<file path="src/rtl/fme_pkg.sv">
// fme_pkg: shared types, widths and requester names for the FME clip arbiter
package fme_pkg;
  localparam int REQ_H = 0;
  localparam int REQ_V = 1;
  localparam int REQ_D = 2;
  typedef enum logic {ST_IDLE, ST_BURST} state_t;
  function automatic int id_width(input int n);
    return (n <= 2) ? 1 : $clog2(n);
  endfunction
  function automatic int cnt_width(input int b);
    return $clog2(b + 1);
  endfunction
endpackage

</file>
<file path="src/rtl/fme_rr_pick.sv">
// fme_rr_pick: round-robin pick of the first request at or above ptr, with wrap
module fme_rr_pick #(
  parameter int N = 3,
  parameter int W = 2
) (
  input  logic [N-1:0] req,
  input  logic [W-1:0] ptr,
  output logic [N-1:0] gnt,
  output logic [W-1:0] idx,
  output logic         found
);
  logic [N-1:0] rot;
  logic [W-1:0] off;
  logic [W:0]   sum;
  // rotate so bit 0 is ptr, take the lowest set bit, map back to an index
  always_comb begin
    rot = N'({req, req} >> ptr);
    off = '0;
    for (int k = N - 1; k >= 0; k--) off = rot[k] ? W'(k) : off;
    sum = {1'b0, ptr} + {1'b0, off};
    idx = (sum >= (W+1)'(N)) ? W'(sum - (W+1)'(N)) : sum[W-1:0];
    found = |req;
    gnt = found ? (N'(1) << idx) : '0;
  end
endmodule

</file>
<file path="src/rtl/fme_clip_arbiter.sv">
// fme_clip_arbiter: burst round-robin sharing of one clip stage with tagged responses
module fme_clip_arbiter
  import fme_pkg::*;
#(
  parameter int DATAWIDTH = 8,
  parameter int NUM_REQ   = 3,
  parameter int BURST     = 4,
  parameter int LATENCY   = 1
) (
  input  logic                              clock,
  input  logic                              reset_n,
  input  logic [NUM_REQ-1:0]                req,
  input  logic [NUM_REQ*(DATAWIDTH+2)-1:0]  req_data,
  output logic [NUM_REQ-1:0]                gnt,
  output logic                              clip_enable,
  output logic [DATAWIDTH+1:0]              clip_in,
  input  logic [DATAWIDTH-1:0]              clip_out,
  output logic [NUM_REQ-1:0]                rsp_valid,
  output logic [DATAWIDTH-1:0]              rsp_data
);
  localparam int IW = id_width(NUM_REQ);
  localparam int CW = cnt_width(BURST);
  localparam int XW = DATAWIDTH + 2;
  state_t              state, state_nx;
  logic [IW-1:0]       ptr, ptr_nx, owner, owner_nx, arb_ptr, pick_idx, issue_id;
  logic [CW-1:0]       beat_cnt, cnt_nx;
  logic [NUM_REQ-1:0]  arb_req, pick_gnt;
  logic                pick_found, cont, issue, en_q;
  logic [LATENCY-1:0]  tag_v;
  logic [IW-1:0]       tag_id [LATENCY];
  logic [XW-1:0]       data [NUM_REQ];
  // unpack per-requester samples
  always_comb for (int i = 0; i < NUM_REQ; i++) data[i] = req_data[i*XW +: XW];
  // an owner that just finished is excluded so others get the next burst
  assign cont    = reset_n && state == ST_BURST && req[owner] && beat_cnt < CW'(BURST);
  assign arb_ptr = (state == ST_BURST) ? ((owner == IW'(NUM_REQ - 1)) ? '0 : owner + 1'b1) : ptr;
  assign arb_req = reset_n ? ((state == ST_BURST) ? req & ~(NUM_REQ'(1) << owner) : req) : '0;
  fme_rr_pick #(.N(NUM_REQ), .W(IW)) u_pick (
    .req   (arb_req),
    .ptr   (arb_ptr),
    .gnt   (pick_gnt),
    .idx   (pick_idx),
    .found (pick_found)
  );
  // grant, issue mux and next-state decisions
  always_comb begin
    issue       = cont | pick_found;
    issue_id    = cont ? owner : pick_idx;
    gnt         = cont ? NUM_REQ'(1) << owner : pick_gnt;
    clip_in     = issue ? data[issue_id] : '0;
    clip_enable = issue | (|tag_v);
    state_nx    = issue ? ST_BURST : ST_IDLE;
    owner_nx    = issue ? issue_id : owner;
    cnt_nx      = cont ? beat_cnt + 1'b1 : (pick_found ? CW'(1) : '0);
    ptr_nx      = cont ? ptr : arb_ptr;
    rsp_valid   = (tag_v[LATENCY-1] && en_q) ? NUM_REQ'(1) << tag_id[LATENCY-1] : '0;
    rsp_data    = clip_out;
  end
  // arbitration state
  always_ff @(posedge clock or negedge reset_n) begin
    if (!reset_n) begin
      state    <= ST_IDLE;
      ptr      <= '0;
      owner    <= '0;
      beat_cnt <= '0;
    end else begin
      state    <= state_nx;
      ptr      <= ptr_nx;
      owner    <= owner_nx;
      beat_cnt <= cnt_nx;
    end
  end
  // tag valids move in lockstep with the clip stage; reset discards in-flight work
  always_ff @(posedge clock or negedge reset_n) begin
    if (!reset_n) begin
      tag_v <= '0;
      en_q  <= 1'b0;
    end else begin
      en_q <= clip_enable;
      if (clip_enable) tag_v <= LATENCY'({tag_v, issue});
    end
  end
  // tag ids only matter where the matching valid is set
  always_ff @(posedge clock) begin
    if (clip_enable) begin
      tag_id[0] <= issue_id;
      for (int i = 1; i < LATENCY; i++) tag_id[i] <= tag_id[i-1];
    end
  end
endmodule

</file>
<file path="config.mk">
export PLATFORM = ihp-sg13g2
export DESIGN_NAME = fme_clip_arbiter
export DESIGN_NICKNAME = d
export VERILOG_FILES = /design/src/rtl/fme_pkg.sv /design/src/rtl/fme_rr_pick.sv /design/src/rtl/fme_clip_arbiter.sv
export SDC_FILE = /design/constraint.sdc
export NUM_CORES = 1
export LEC_CHECK = 0
export BUFFER_PORTS_ARGS = -buffer_cell sg13g2_buf_1
export CAP_MARGIN = 20
export CORE_AREA = 18 18 88 91
export CTS_CLUSTER_SIZE = 7
export DETAILED_ROUTE_END_ITERATION = 16
export DIE_AREA = 0 0 106 109
export PLACE_DENSITY = 0.81
export SETUP_SLACK_MARGIN = 0.4
export SLEW_MARGIN = 10
export SYNTH_ARGS = -nofsm -noshare
export SYNTH_HDL_FRONTEND = slang
export SYNTH_SLANG_ARGS = --single-unit
export TNS_END_PERCENT = 100
</file>
<file path="constraint.sdc">
create_clock -name clock -period 3.5 [get_ports clock]
set_input_delay 1.05 -clock clock [delete_from_list [all_inputs] [get_ports clock]]
set_output_delay 1.05 -clock clock [all_outputs]
set_load 0.02 [all_outputs]
</file>
Word level (Yosys, flattened, before mapping)
Memory sizes are Yosys's and may differ from the RTL's. Cells that the tools add are included.

Add/subtract/negate cells: 4. Order comparisons: 4. Eq/ne operators: 1. Shift operators: 4. Muxes and demuxes: 23. Bitwise logic cells: 5. Reductions and logical operators: 5.

Operators by type and width (number): 2-to-1 mux 10 bit (3); binary-select mux 10 bit (select 2 bit) (1); 2-to-1 mux 3 bit (6); 2-to-1 mux 2 bit (7); << shifter 1 x 2 -> 3 bit, first input constant (3); >> shifter 6 x 2 -> 3 bit (1); 2-to-1 mux 1 bit (5); logical AND 1 bit (4); adder 2 x 2 -> 3 bit (1); adder 3 x 1 -> 3 bit, second input constant (1); bitwise AND 3 bit (1); >= comparator 3 x 2 -> 1 bit, second input constant (1); >= comparator 3 bit, second input constant (1); < comparator 2 x 3 -> 1 bit, second input constant (1); < comparator 3 bit, second input constant (1); NOT 2 -> 3 bit (1); NOT 3 bit (1); OR reduction 3 bit (1); adder 2 x 1 -> 2 bit, second input constant (1); binary-select mux 1 bit (select 2 bit) (1); equality test 2 bit, second input constant (1); OR 1 bit (2); subtractor 2 bit, second input constant (1).

Bits in registers: 10. RAM bits: 2. Input port bits: 43. Word-level logic and storage cells: 53. Memories kept: 1.

Memory list: tag_id (words 1, width 2, rd ports 1, clocked after memory_dff 0, write ports 1, RTL line fme_clip_arbiter.sv:30) `logic [IW-1:0] tag_id [LATENCY];`.

Longest topological paths before layout
Gate-level depths: netlist of run 1.

Depth after elaboration: 18. Mapped depth: 9.

Hierarchy
From an unflattened synthesis of run 1, not the netlist that was laid out.

Cell total of the unflattened synthesis: 158. Area total of the unflattened synthesis: 2157.2 µm².

Modules (own cells, without submodules): fme_clip_arbiter (times used 1, cells an instance 136, area each 1946.8 µm², sequential area each 587.9 µm²); fme_rr_pick (times used 1, cells an instance 22, area each 210.4 µm², sequential area each 0.0 µm²).

Worst setup path after synthesis of run 1
Ideal clock, no wire load.

Kind: input port to output port. From: input port req[0]. To: output port clip_in[1]. Arrival time: 2297 ps. Required time: 2450 ps. Path slack: 153 ps. Cell stages on the path: 7. Path through: mux2_2 > mux2_1 > nand4_1 > buf_4 > a221oi_1 > nand2_1 > a221oi_1.

Word-level cells in the longest chain between the ends: 16. Elaborated cells on any way between the ends: 23. Those cells by class: add/sub: 2; order compare: 1; shift: 1; mux: 13; bitwise: 3; reduce/logical: 3.

RTL lines: from (decl) (RTL line fme_clip_arbiter.sv:12) `input logic [NUM_REQ-1:0] req,`; bitwise AND 3 bit (RTL line fme_clip_arbiter.sv:37) `assign arb_req = reset_n ? ((state == ST_BURST) ? req & ~(NUM_REQ'(1) << owner) : req) : '0;`; 2-to-1 mux 3 bit (2 in a row) (RTL line fme_clip_arbiter.sv:37); >> shifter 6 x 2 -> 3 bit (RTL line fme_rr_pick.sv:17) `rot = N'({req, req} >> ptr);`; 2-to-1 mux 2 bit (3 in a row) (RTL line fme_rr_pick.sv:19) `for (int k = N - 1; k >= 0; k--) off = rot[k] ? W'(k) : off;`; adder 2 x 2 -> 3 bit (RTL line fme_rr_pick.sv:20) `sum = {1'b0, ptr} + {1'b0, off};`; >= comparator 3 x 2 -> 1 bit / subtractor 2 bit (equally long branches) (RTL line fme_rr_pick.sv:21) `idx = (sum >= (W+1)'(N)) ? W'(sum - (W+1)'(N)) : sum[W-1:0];`; 2-to-1 mux 2 bit (RTL line fme_rr_pick.sv:21); 2-to-1 mux 2 bit (RTL line fme_clip_arbiter.sv:48) `issue_id = cont ? owner : pick_idx;`; NOT 2 -> 3 bit (implied by the code) (RTL line fme_clip_arbiter.sv:50) `clip_in = issue ? data[issue_id] : '0;`; binary-select mux 10 bit (select 2 bit) (RTL line fme_clip_arbiter.sv:50); 2-to-1 mux 10 bit (implied by the code) (2 in a row) (RTL line fme_clip_arbiter.sv:50); 2-to-1 mux 10 bit * (RTL line fme_clip_arbiter.sv:50); to (decl) (RTL line fme_clip_arbiter.sv:16) `output logic [DATAWIDTH+1:0] clip_in,`.

Every way passes the cells marked *; elsewhere a longest branch is shown, timed or not. The select of a mux whose other input is x is not followed.

Worst setup path after layout of run 1
From: input port req[0]. To: output port clip_in[3].

Same word-level chain as after synthesis.

==> impl_results.md, run 1 <==
* Register area share after synthesis at 0.249
* CP endpoint kind: output pin
* Clock sinks at 12
* Final setup viols at 0
* Mapped cell area at 2360 um^2
* Worst R2R Path Depth at 11
* Status: finished, final reports clean
* CP Cell Sequence: buf_16, mux2_2, mux2_1, nand4_1, buf_2, a221oi_1, nand2_2, buf_8, a221oi_1, buf_2
* DR pass1 iterations at 4
* Synthesis warning total at 1
* XOR/XNOR share of the synthesized area at 0.0184
* Chip height at 109 um
* CTS tree: built
* Violation count after the first detailed-route iteration at 108
* CTS clk-pin slew, worst paths at 40 ps
* Share of cells above drive strength 1 at 0.218
* Via density at 6.24
* CP max FO at 6
* Well Taps at 0
* RSZ-0062 raised after global routing: yes
* Wirelength per Cell at 23.4 um
* Row cnt at 19
* Vias in the first global route at 1601
* Netlist cell types at 32
* Max-fanout violation count at 0
* Req. time, crit path at 2450 ps
* WHS Path Cells at 1
* Fin crit share at 0.976
* Tightest Hold Check Type: reg2reg
* ANT nets after route at 0
* Die area at 11600 um^2
* Pins Over Slew Limit at 0
* RD Place Congestion at 0.550
* Worst Skew at 0.657 ps
* # nets final at 316
* Worst skew pair latency at 170 ps
* Port bufs at 51
* CP arrival at 2370 ps
* Final Instance Area at 3420 um^2
* Top-area cell type share of the netlist area at 0.249
* #FFs+latches synth at 12
* Critical path class: in2out
* Dominant cell type by area after synthesis: dfrbpq_1
* Critical Path Slowest Stage Cell: a221oi_1
* Mapped Cells at 184
* Drt total wl at 6.33 mm
* Main combinational cell family by area after synthesis: simple AND/OR/NAND/NOR gates
* Fin crit period at 3420 ps
* Levels on crit path at 10
* Width of the die at 106 um
* Max clock buf depth at 2
* Final hold vios at 0
* Area contributors post-synth: dfrbpq_1 (25%), a221oi_1 (15%), mux2_1 (5.4%)
* Post-DP Area at 2820 um^2
* Worst setup margin at 83.8 ps
* Area added between synthesis and finish at 44.9%
* Initial antenna violation count at 0
* Simple-gate portion of the synthesized area at 0.278
* Starting Density at 0.472
* DPL Wire Length at 4.63 mm
* Synth Area per Inst at 12.8 um^2
* H-Tree Level Count at 1
* Largest net degree at the start of global routing at 9
* PwrDens at 361 nW/um^2
* Max-cap violations at 0
* Worst rel slew slack at 0.871
* CTS buffer count at 3
* WP buf/inv at 4
* # IOs at 68
* Grt total ovfl at 0
* Dpl ws at -8.99 ps
* N_diodes at 0
* Leak at 0.131 uW
* Non-Filler Instances at 271
* Max frequency at 0.293 GHz
* Crit-path max cell delay at 210 ps
* First-pass GRT wire length at 9.55 mm
* Dpl cells at 245
* Global Route Usage Sum at 0.0710
* Critical path's top delay family: buffers and inverters
* Mux cell area share after synthesis at 0.0623
* Final routed DRC violation total at 0
* CTS Root Cell: buf_4
* Slew at the pin closest to its max-slew limit at 323 ps
* Vias at 1692
* Setup crit start kind: input port
* Core area at 5000 um^2
* Peak supply drop at 6.10 mV
* Compound-Gate Fraction of Synth Area at 0.264
[through the flow]
stage	setup TNS [ps]	util	hold WS [ps]	total power, uW
after floorplan	0	-	269	775
after global placement	-12.8	0.563	283	981
after detailed placement	-12.8	0.563	292	988
after CTS	0	0.632	304	1140
after global routing	-87.1	0.684	307	1320
final	0	0.684	300	1230
[path summary, 6_finish.rpt]
| kind | from | to | slack [ps] |
|---|---|---|---|
| worst max register to register | state$_DFF_PN0_ | owner[0]$_DFFE_PN0P_ | 1550 |
| worst max-delay path | req[0] | clip_in[3] | 80 |
| worst min register to register | beat_cnt[1]$_DFF_PN0_ | beat_cnt[2]$_DFF_PN0_ | 300 |
| max in group asynchronous | reset_n | tag_v$_DFFE_PN0P_ | 2040 |
| min in group asynchronous | reset_n | ptr[1]$_DFFE_PN0N_ | 1180 |
| worst min-delay path | beat_cnt[1]$_DFF_PN0_ | beat_cnt[2]$_DFF_PN0_ | 300 |
[synthesized netlist by cell type]
cell and number:
nand4_1 4, a21o_1 2, dfrbpq_1 12, a221oi_1 25
buf_2 1, a21o_2 1, nand2b_1 6, nor2b_1 14
a22oi_1 1, and2_1 7, a21oi_1 10, buf_8 1
and4_2 2, buf_4 4, and3_1 3, nor3_1 6
nor2_1 8, buf_1 14, mux2_2 1, mux2_1 7
xor2_1 1, or4_2 1, nand3b_1 3, nand3_1 2
and4_1 1, tiehi 1, or4_1 1, xnor2_1 2
o21ai_1 13, nand2_1 10, nor4_1 1, inv_1 19
[layout make-up]
| class | count | area, um^2 |
|---|---|---|
| clock buffers | 3 | 43.5 |
| repair buffers | 103 | 1150 |
| multi-input cells | 132 | 1520 |
| inverters | 19 | 105 |
| fillers | 229 | 1580 |
| flip-flops and latches | 12 | 588 |
| tie cells | 2 | 14.5 |
[where the power goes]
group          internal (uW)  switching, uW
combinational            456            432
clock                   31.5           26.2
sequential               254           33.9
total                    741            492
[timing repair]
item | CTS | global route
setup buffers | 13 | 10
gates resized for setup | 35 | 24
pin swaps | 16 | 13
endpoints found under the setup margin | 14 | 14
hold buffers | 0 | 0
[registers in the layout, summed over array words and instances (netlist names)]
register / cells
beat_cnt: 3
owner: 2
ptr: 2
tag_id: 2
en_q: 1
state: 1
tag_v: 1
[cell usage in the layout, fill, tap and decap left out, drive strengths merged]
master / count
and4: 3
nor2: 8
nor4: 1
nor2b: 14
a22oi: 1
inv: 19
a221oi: 25
buf: 106
nand3: 2
xnor2: 2
and3: 3
nand2b: 6
o21ai: 13
dfrbpq: 12
xor2: 1
a21o: 3
nor3: 6
nand4: 4
or4: 2
tiehi: 2
nand3b: 3
nand2: 10
and2: 7
mux2: 8
a21oi: 10
[layer usage]
metal	wire length, um	track usage
Metal5	0	0
Metal4	334	0.00407
Metal3	2510	0.102
Metal2	3480	0.187
[kinds of logic (layout without fill, tap and decap cells)]
family	after synthesis	in the layout
compound gates	52	52
xor+xnor	3	3
buf+inv	39	125
flops	12	12
mux	8	8
other cells	1	2
simple gates	69	69
[worst register-to-register path, stage delays in order, from the launching register on]
cell      delay, ps
dfrbpq_1        210
buf_1           140
nand3b_1        310
and4_2          210
a221oi_1        200
nand2b_2        170
mux2_2          200
buf_8            90
nand2b_1         60
buf_1            80
buf_1            80
mux2_1           90
Note: power is estimated with default switching activity, not from simulation.
==> run 2, diff against run 1 <==
--- a/constraint.sdc
+++ b/constraint.sdc
@@ -3,2 +3,2 @@
 set_output_delay 1.05 -clock clock [all_outputs]
-set_load 0.02 [all_outputs]
+set_load 0.005 [all_outputs]
==> run 2 against run 1 <==
Net effect: maximum frequency fell by 2.2%; core utilization fell by 1.5 points; sequential cell count did not move; largest cell class unchanged.
==> impl_results.md, run 2 (synthesis results as in run 1) <==
* PwrDens at 341 nW/um^2 (was 361 nW/um^2)
* Req. time, crit path at 2450 ps (about the same)
* First-pass GRT wire length at 9.41 mm (was 9.55 mm)
* Max-cap violations at 0 (unchanged)
* Share of cells above drive strength 1 at 0.194 (was 0.218)
* Area added between synthesis and finish at 41.7% (was 44.9%)
* CP arrival at 2440 ps (was 2370 ps)
* Final routed DRC violation total at 0 (unchanged)
* Via density at 6.14 (was 6.24)
* Pins Over Slew Limit at 0 (unchanged)
* Worst setup margin at 5.41 ps (was 83.8 ps)
* CTS buffer count at 3 (unchanged)
* Violation count after the first detailed-route iteration at 172 (was 108)
* Wirelength per Cell at 23.2 um (was 23.4 um)
* Final core utilization at 0.669 (was 0.684)
* Commonest cells after routing, fill and taps aside: buf_1 (77), a221oi_1 (25), inv_1 (18) (was buf_1 (65), a221oi_1 (25), buf_2 (22))
* Setup crit start kind: input port (unchanged)
* Dpl ws at 9.11 ps (was -8.99 ps)
* Row cnt at 19 (unchanged)
* Final hold vios at 0 (unchanged)
* DR pass1 iterations at 4 (unchanged)
* CTS tree: built (unchanged)
* Tightest Hold Check Type: reg2reg (unchanged)
* Worst rel slew slack at 0.879 (was 0.871)
* Drt total wl at 6.34 mm (was 6.33 mm)
* Total Neg Setup Slack at 0 ps (unchanged)
* Final setup viols at 0 (unchanged)
* CTS Root Cell: buf_4 (unchanged)
* Largest net degree at the start of global routing at 9 (unchanged)
* Fin crit share at 0.998 (was 0.976)
* ANT nets after route at 0 (unchanged)
* Grt total ovfl at 0 (unchanged)
* N_diodes at 0 (unchanged)
* Port bufs at 51 (unchanged)
* Core area at 5000 um^2 (unchanged)
* Worst Skew at 2.46 ps (was 0.657 ps)
* Top reg by flops: beat_cnt (unchanged)
* # IOs at 68 (unchanged)
* Vias at 1677 (was 1692)
* Starting Density at 0.472 (unchanged)
* H-Tree Level Count at 1 (unchanged)
* Leak at 0.129 uW (was 0.131 uW)
* Vias in the first global route at 1561 (was 1601)
* Initial antenna violation count at 0 (unchanged)
* Fin crit period at 3490 ps (was 3420 ps)
* Fill cells at 252 (was 229)
* Max clock buf depth at 2 (unchanged)
* Chip height at 109 um (unchanged)
* Die area at 11600 um^2 (unchanged)
* Max frequency at 0.286 GHz (was 0.293 GHz)
* Global Route Usage Sum at 0.0701 (was 0.0710)
* Dpl cells at 239 (was 245)
* Peak supply drop at 3.79 mV (was 6.10 mV)
* # nets final at 318 (was 316)
* CP max FO at 6 (unchanged)
* Width of the die at 106 um (unchanged)
* Status: finished, final reports clean (unchanged)
* Clock sinks at 12 (unchanged)
* RSZ-0062 raised after global routing: yes (unchanged)
* Max-fanout violation count at 0 (unchanged)
* DPL Wire Length at 4.64 mm (was 4.63 mm)
* Commonest non-fill, non-tap cell in the layout: buf_1 (unchanged)
* CP endpoint kind: output pin (unchanged)
* Worst skew pair latency at 160 ps (was 170 ps)
* Well Taps at 0 (unchanged)
* Non-Filler Instances at 273 (was 271)
* Slew at the pin closest to its max-slew limit at 303 ps (was 323 ps)
* Critical path class: in2out (unchanged)
* RD Place Congestion at 0.583 (was 0.550)
* CTS clk-pin slew, worst paths at 40 ps (about the same)
* Max FFs per register at 3 (unchanged)
## run 2: final timing paths
| check | startpoint | endpoint | slack (ps) | depth (start not counted) |
|---|---|---|---|---|
| max | reset_n | clip_in[0] | 5 | 12 |
| min | beat_cnt[1]$_DFF_PN0_ | beat_cnt[2]$_DFF_PN0_ | 300 | 1 |
| max reg2reg | state$_DFF_PN0_ | tag_id[0][1]$_DFFE_PP_ | 1430 | 14 |
| min reg2reg | beat_cnt[1]$_DFF_PN0_ | beat_cnt[2]$_DFF_PN0_ | 300 | 1 |
| max in group asynchronous | reset_n | en_q$_DFF_PN0_ | 2060 | 3 |
| min in group asynchronous | reset_n | ptr[0]$_DFFE_PN0N_ | 1170 | 2 |
## run 2: worst max-delay path: stages
cell and delay (ps):
buf_16 50, and2_2 110, and4_2 170, buf_2 90, a21oi_2 60, a221oi_1 190, xnor2_1 180, buf_1 110
buf_2 80, a21oi_2 90, a221oi_1 160, buf_2 120
## run 2: area by class of cell
cell class / count / area, um^2 / share of cell area
sequential: 12 / 588 / 0.176
timing repair buffer: 105 / 1040 / 0.312
multi-input combinational: 132 / 1550 / 0.462
tie: 2 / 14.5 / 0.00434
clock buffer: 3 / 43.5 / 0.0130
inverter: 19 / 109 / 0.0326
## run 2: through the flow
| step | hold WS (ps) | power [uW] | area [um^2] |
|---|---|---|---|
| 6_report | 300 | 1140 | 3340 |
| 3_3_place_gp | 282 | 875 | 2750 |
| 4_1_cts | 297 | 1040 | 3100 |
| 3_5_place_dp | 286 | 882 | 2750 |
| 2_1_floorplan | 269 | 693 | 2370 |
| 5_1_grt | 315 | 1220 | 3340 |
## run 2: per-layer routing
layer,up-vias,global-route usage,routed length (um)
Metal1,853,-,-
Metal2,729,0.185,3280
Metal3,95,0.102,2560
Metal4,0,0.00203,511
Metal5,-,0,0
## run 2: what timing repair did
item                       CTS  global route
pin swaps                   13            24
setup endpoints to repair   14            14
gates cloned                 0             0
resized for setup           26            27
hold buffers                 0             0
setup buffers               19            12
## run 2: power breakdown
group | total [uW] | internal (uW) | switching [uW]
logic | 798 | 421 | 377
registers | 287 | 254 | 32.6
clock network | 55.0 | 31.4 | 23.6
total | 1140 | 707 | 433
==> run 3, diff against run 2 <==
Settings changed: CORE_AREA 18 18 88 91 to 18 18 87 90, DIE_AREA 0 0 106 109 to 0 0 105 108, PLACE_DENSITY 0.81 to 0.78, SLEW_MARGIN 10 to 20, SYNTH_HIERARCHICAL set to 1.
==> run 3 against run 2 <==
Net effect: power shrank 7.6%; critical path depth shrank 1; non-clock buffer count shrank 25; cell count shrank 17%; sequential share of layout area grew 3.5 points; critical path type unchanged; highest routed layer unchanged.
==> impl_results.md, run 3 <==
* DR pass1 iterations at 4 (unchanged)
* Grt total ovfl at 0 (unchanged)
* Max-fanout violation count at 0 (unchanged)
* N_diodes at 0 (unchanged)
* Mapped Cells at 158 (was 184)
* RSZ-0062 raised after global routing: yes (unchanged)
* CTS tree: built (unchanged)
* Top-area cell type share of the netlist area at 0.273 (was 0.249)
* Netlist cell types at 29 (was 32)
* # IOs at 68 (unchanged)
* Core area at 4670 um^2 (was 5000 um^2)
* Max clock buf depth at 2 (unchanged)
* CP max FO at 7 (was 6)
* Vias at 1205 (was 1677)
* Starting Density at 0.462 (was 0.472)
* Area contributors post-synth: dfrbpq_1 (27%), mux2_1 (11%), nand3_1 (5.5%) (was dfrbpq_1 (25%), a221oi_1 (15%), mux2_1 (5.4%))
* CP arrival at 2280 ps (was 2440 ps)
* # nets final at 271 (was 318)
* Leak at 0.136 uW (was 0.129 uW)
* Critical Path Slowest Stage Cell: a22oi_1 (was a221oi_1)
* Row cnt at 18 (was 19)
* Req. time, crit path at 2450 ps (about the same)
* Share of cells above drive strength 1 at 0.195 (was 0.194)
* Final hold vios at 0 (unchanged)
* Worst rel slew slack at 0.871 (was 0.879)
* Mapped cell area at 2160 um^2 (was 2360 um^2)
* Fin crit period at 3330 ps (was 3490 ps)
* Final routed DRC violation total at 0 (unchanged)
* Area added between synthesis and finish at 29.4% (was 41.7%)
* Metal3 WL at 2.19 mm (was 2.56 mm)
* Chip height at 108 um (was 109 um)
* Critical path class: in2out (unchanged)
* Register area share after synthesis at 0.273 (was 0.249)
* DR WL Metal4 at 68 um (was 511 um)
* Width of the die at 105 um (was 106 um)
* Cell mode on critical path: o21ai_1 (was buf_2)
* Max frequency at 0.300 GHz (was 0.286 GHz)
* Fin crit share at 0.953 (was 0.998)
* Routed length on Metal2 at 2.73 mm (was 3.28 mm)
* Setup crit start kind: input port (unchanged)
* Clock sinks at 12 (unchanged)
* CTS buffer count at 3 (unchanged)
* CP Cell Sequence: buf_16, and3_2, buf_1, o21ai_1, o21ai_1, o21ai_1, a22oi_1, buf_2, nand3_1, a21oi_2, buf_1 (was buf_16, and2_2, and4_2, buf_2, a21oi_2, a221oi_1, xnor2_1, buf_1, buf_2, a21oi_2, a221oi_1, buf_2)
* Violation count after the first detailed-route iteration at 71 (was 172)
* Initial antenna violation count at 0 (unchanged)
* Well Taps at 0 (unchanged)
* Dpl cells at 211 (was 239)
* Max-cap violations at 0 (unchanged)
* ANT nets after route at 0 (unchanged)
* CP endpoint kind: output pin (unchanged)
* Synthesis warning total at 4 (was 1)
* Dominant synthesized flop cell: dfrbpq_1 (unchanged)
* Via density at 5.33 (was 6.14)
* H-Tree Level Count at 1 (unchanged)
* Status: finished, final reports clean (unchanged)
* Max FFs per register at 3 (unchanged)
* Dominant cell type by area after synthesis: dfrbpq_1 (unchanged)
* Crit-path max cell delay at 180 ps (was 190 ps)
* PwrDens at 377 nW/um^2 (was 341 nW/um^2)
* Pins Over Slew Limit at 0 (unchanged)
* Slew at the pin closest to its max-slew limit at 324 ps (was 303 ps)
* Tightest Hold Check Type: reg2reg (unchanged)
* Drt total wl at 4.99 mm (was 6.34 mm)
* Global Route Usage Sum at 0.0605 (was 0.0701)
* Synth Area per Inst at 13.7 um^2 (was 12.8 um^2)
* Setup slack, reg-to-reg at 1750 ps (was 1430 ps)
* #FFs+latches synth at 12 (unchanged)
* Non-Filler Instances at 226 (was 273)
* Die area at 11300 um^2 (was 11600 um^2)
* Peak supply drop at 10.7 mV (was 3.79 mV)
* Total Neg Setup Slack at 0 ps (unchanged)
* WP buf/inv at 4 (was 5)
* Top reg by flops: beat_cnt (unchanged)
* Wirelength per Cell at 22.1 um (was 23.2 um)
* Worst skew pair latency at 160 ps (about the same)
* Critical path's top delay family: compound AO/OA/AOI/OAI gates (unchanged)
* Final setup viols at 0 (unchanged)
* Worst Skew at 1.12 ps (was 2.46 ps)
* CTS clk-pin slew, worst paths at 60 ps (was 40 ps)
* Post-synth top cells: mux2_1 (13), nand3_1 (13), dfrbpq_1 (12), o21ai_1 (12) (was a221oi_1 (25), inv_1 (19), buf_1 (14), nor2b_1 (14), o21ai_1 (13))
* First-pass GRT wire length at 7.85 mm (was 9.41 mm)
* DPL Wire Length at 3.97 mm (was 4.64 mm)
* Commonest non-fill, non-tap cell in the layout: buf_1 (unchanged)
* Port bufs at 51 (unchanged)
* CTS Root Cell: buf_2 (was buf_4)
* Vias in the first global route at 1237 (was 1561)
* Largest net degree at the start of global routing at 9 (unchanged)
* Final core utilization at 0.598 (was 0.669)
* Commonest cells after routing, fill and taps aside: buf_1 (61), mux2_1 (13), nand3_1 (13), buf_2 (13) (was buf_1 (77), a221oi_1 (25), inv_1 (18))
* RD Place Congestion at 0.576 (was 0.583)
run 3: layout make-up:
cell class / count / area [um^2]
tie cells: 2 / 14.5
inverters: 10 / 54.4
flip-flops and latches: 12 / 588
fillers: 255 / 1880
clock buffers: 3 / 27.2
repair buffers: 80 / 793
multi-input cells: 119 / 1320
run 3: routing by layer:
layer | part of all wire | vias to the layer above | global-route usage
Metal1 | - | 673 | -
Metal2 | 0.55 | 515 | 0.152
Metal3 | 0.44 | 17 | 0.0956
Metal4 | 0.014 | 0 | 0
Metal5 | 0 | - | 0
run 3: repair_timing:
action,4_1_cts,5_1_grt
hold buffers,0,0
pin swaps,12,7
setup endpoints to repair,10,10
setup buffers,7,5
resized for setup,21,7
run 3: power by group:
| part | switching (uW) | internal, uW | total (uW) |
|---|---|---|---|
| Clock | 24.2 | 17.1 | 41.4 |
| Combinational | 316 | 407 | 723 |
| Sequential | 31.4 | 258 | 289 |
run 3: path summary, 6_finish.rpt:
path / end / depth (start not counted) / startpoint
max in group asynchronous: owner[0]$_DFFE_PN0P_ / 3 / reset_n
worst min register to register: beat_cnt[2]$_DFF_PN0_ / 1 / beat_cnt[1]$_DFF_PN0_
worst max register to register: tag_id[0][1]$_DFFE_PP_ / 12 / owner[0]$_DFFE_PN0P_
worst max-delay path: clip_in[9] / 11 / reset_n
worst min-delay path: beat_cnt[2]$_DFF_PN0_ / 1 / beat_cnt[1]$_DFF_PN0_
min in group asynchronous: ptr[0]$_DFFE_PN0N_ / 2 / reset_n
run 3: per-stage QoR:
| stage | area, um^2 | worst slack, ps | total power [uW] | hold WS, ps |
|---|---|---|---|---|
| final | 2790 | 166 | 1050 | 303 |
| after global routing | 2790 | 25.9 | 1130 | 324 |
| after CTS | 2730 | 191 | 1030 | 309 |
| after detailed placement | 2480 | 75.4 | 895 | 294 |
| after global placement | 2480 | 118 | 886 | 283 |
| after floorplan | 2170 | 403 | 793 | 273 |
run 3: logic make-up (layout without fill, tap and decap cells):
| kind of cell | count (synthesis) | after routing | share of synthesized area |
|---|---|---|---|
| AO/OA/AOI/OAI | 34 | 34 | 0.164 |
| other | 1 | 2 | 0.00336 |
| buffers and inverters | 26 | 93 | 0.124 |
| flip-flops | 12 | 12 | 0.273 |
| AND/OR/NAND/NOR | 70 | 70 | 0.310 |
| XOR/XNOR | 1 | 1 | 0.00673 |
| multiplexers | 14 | 14 | 0.119 |
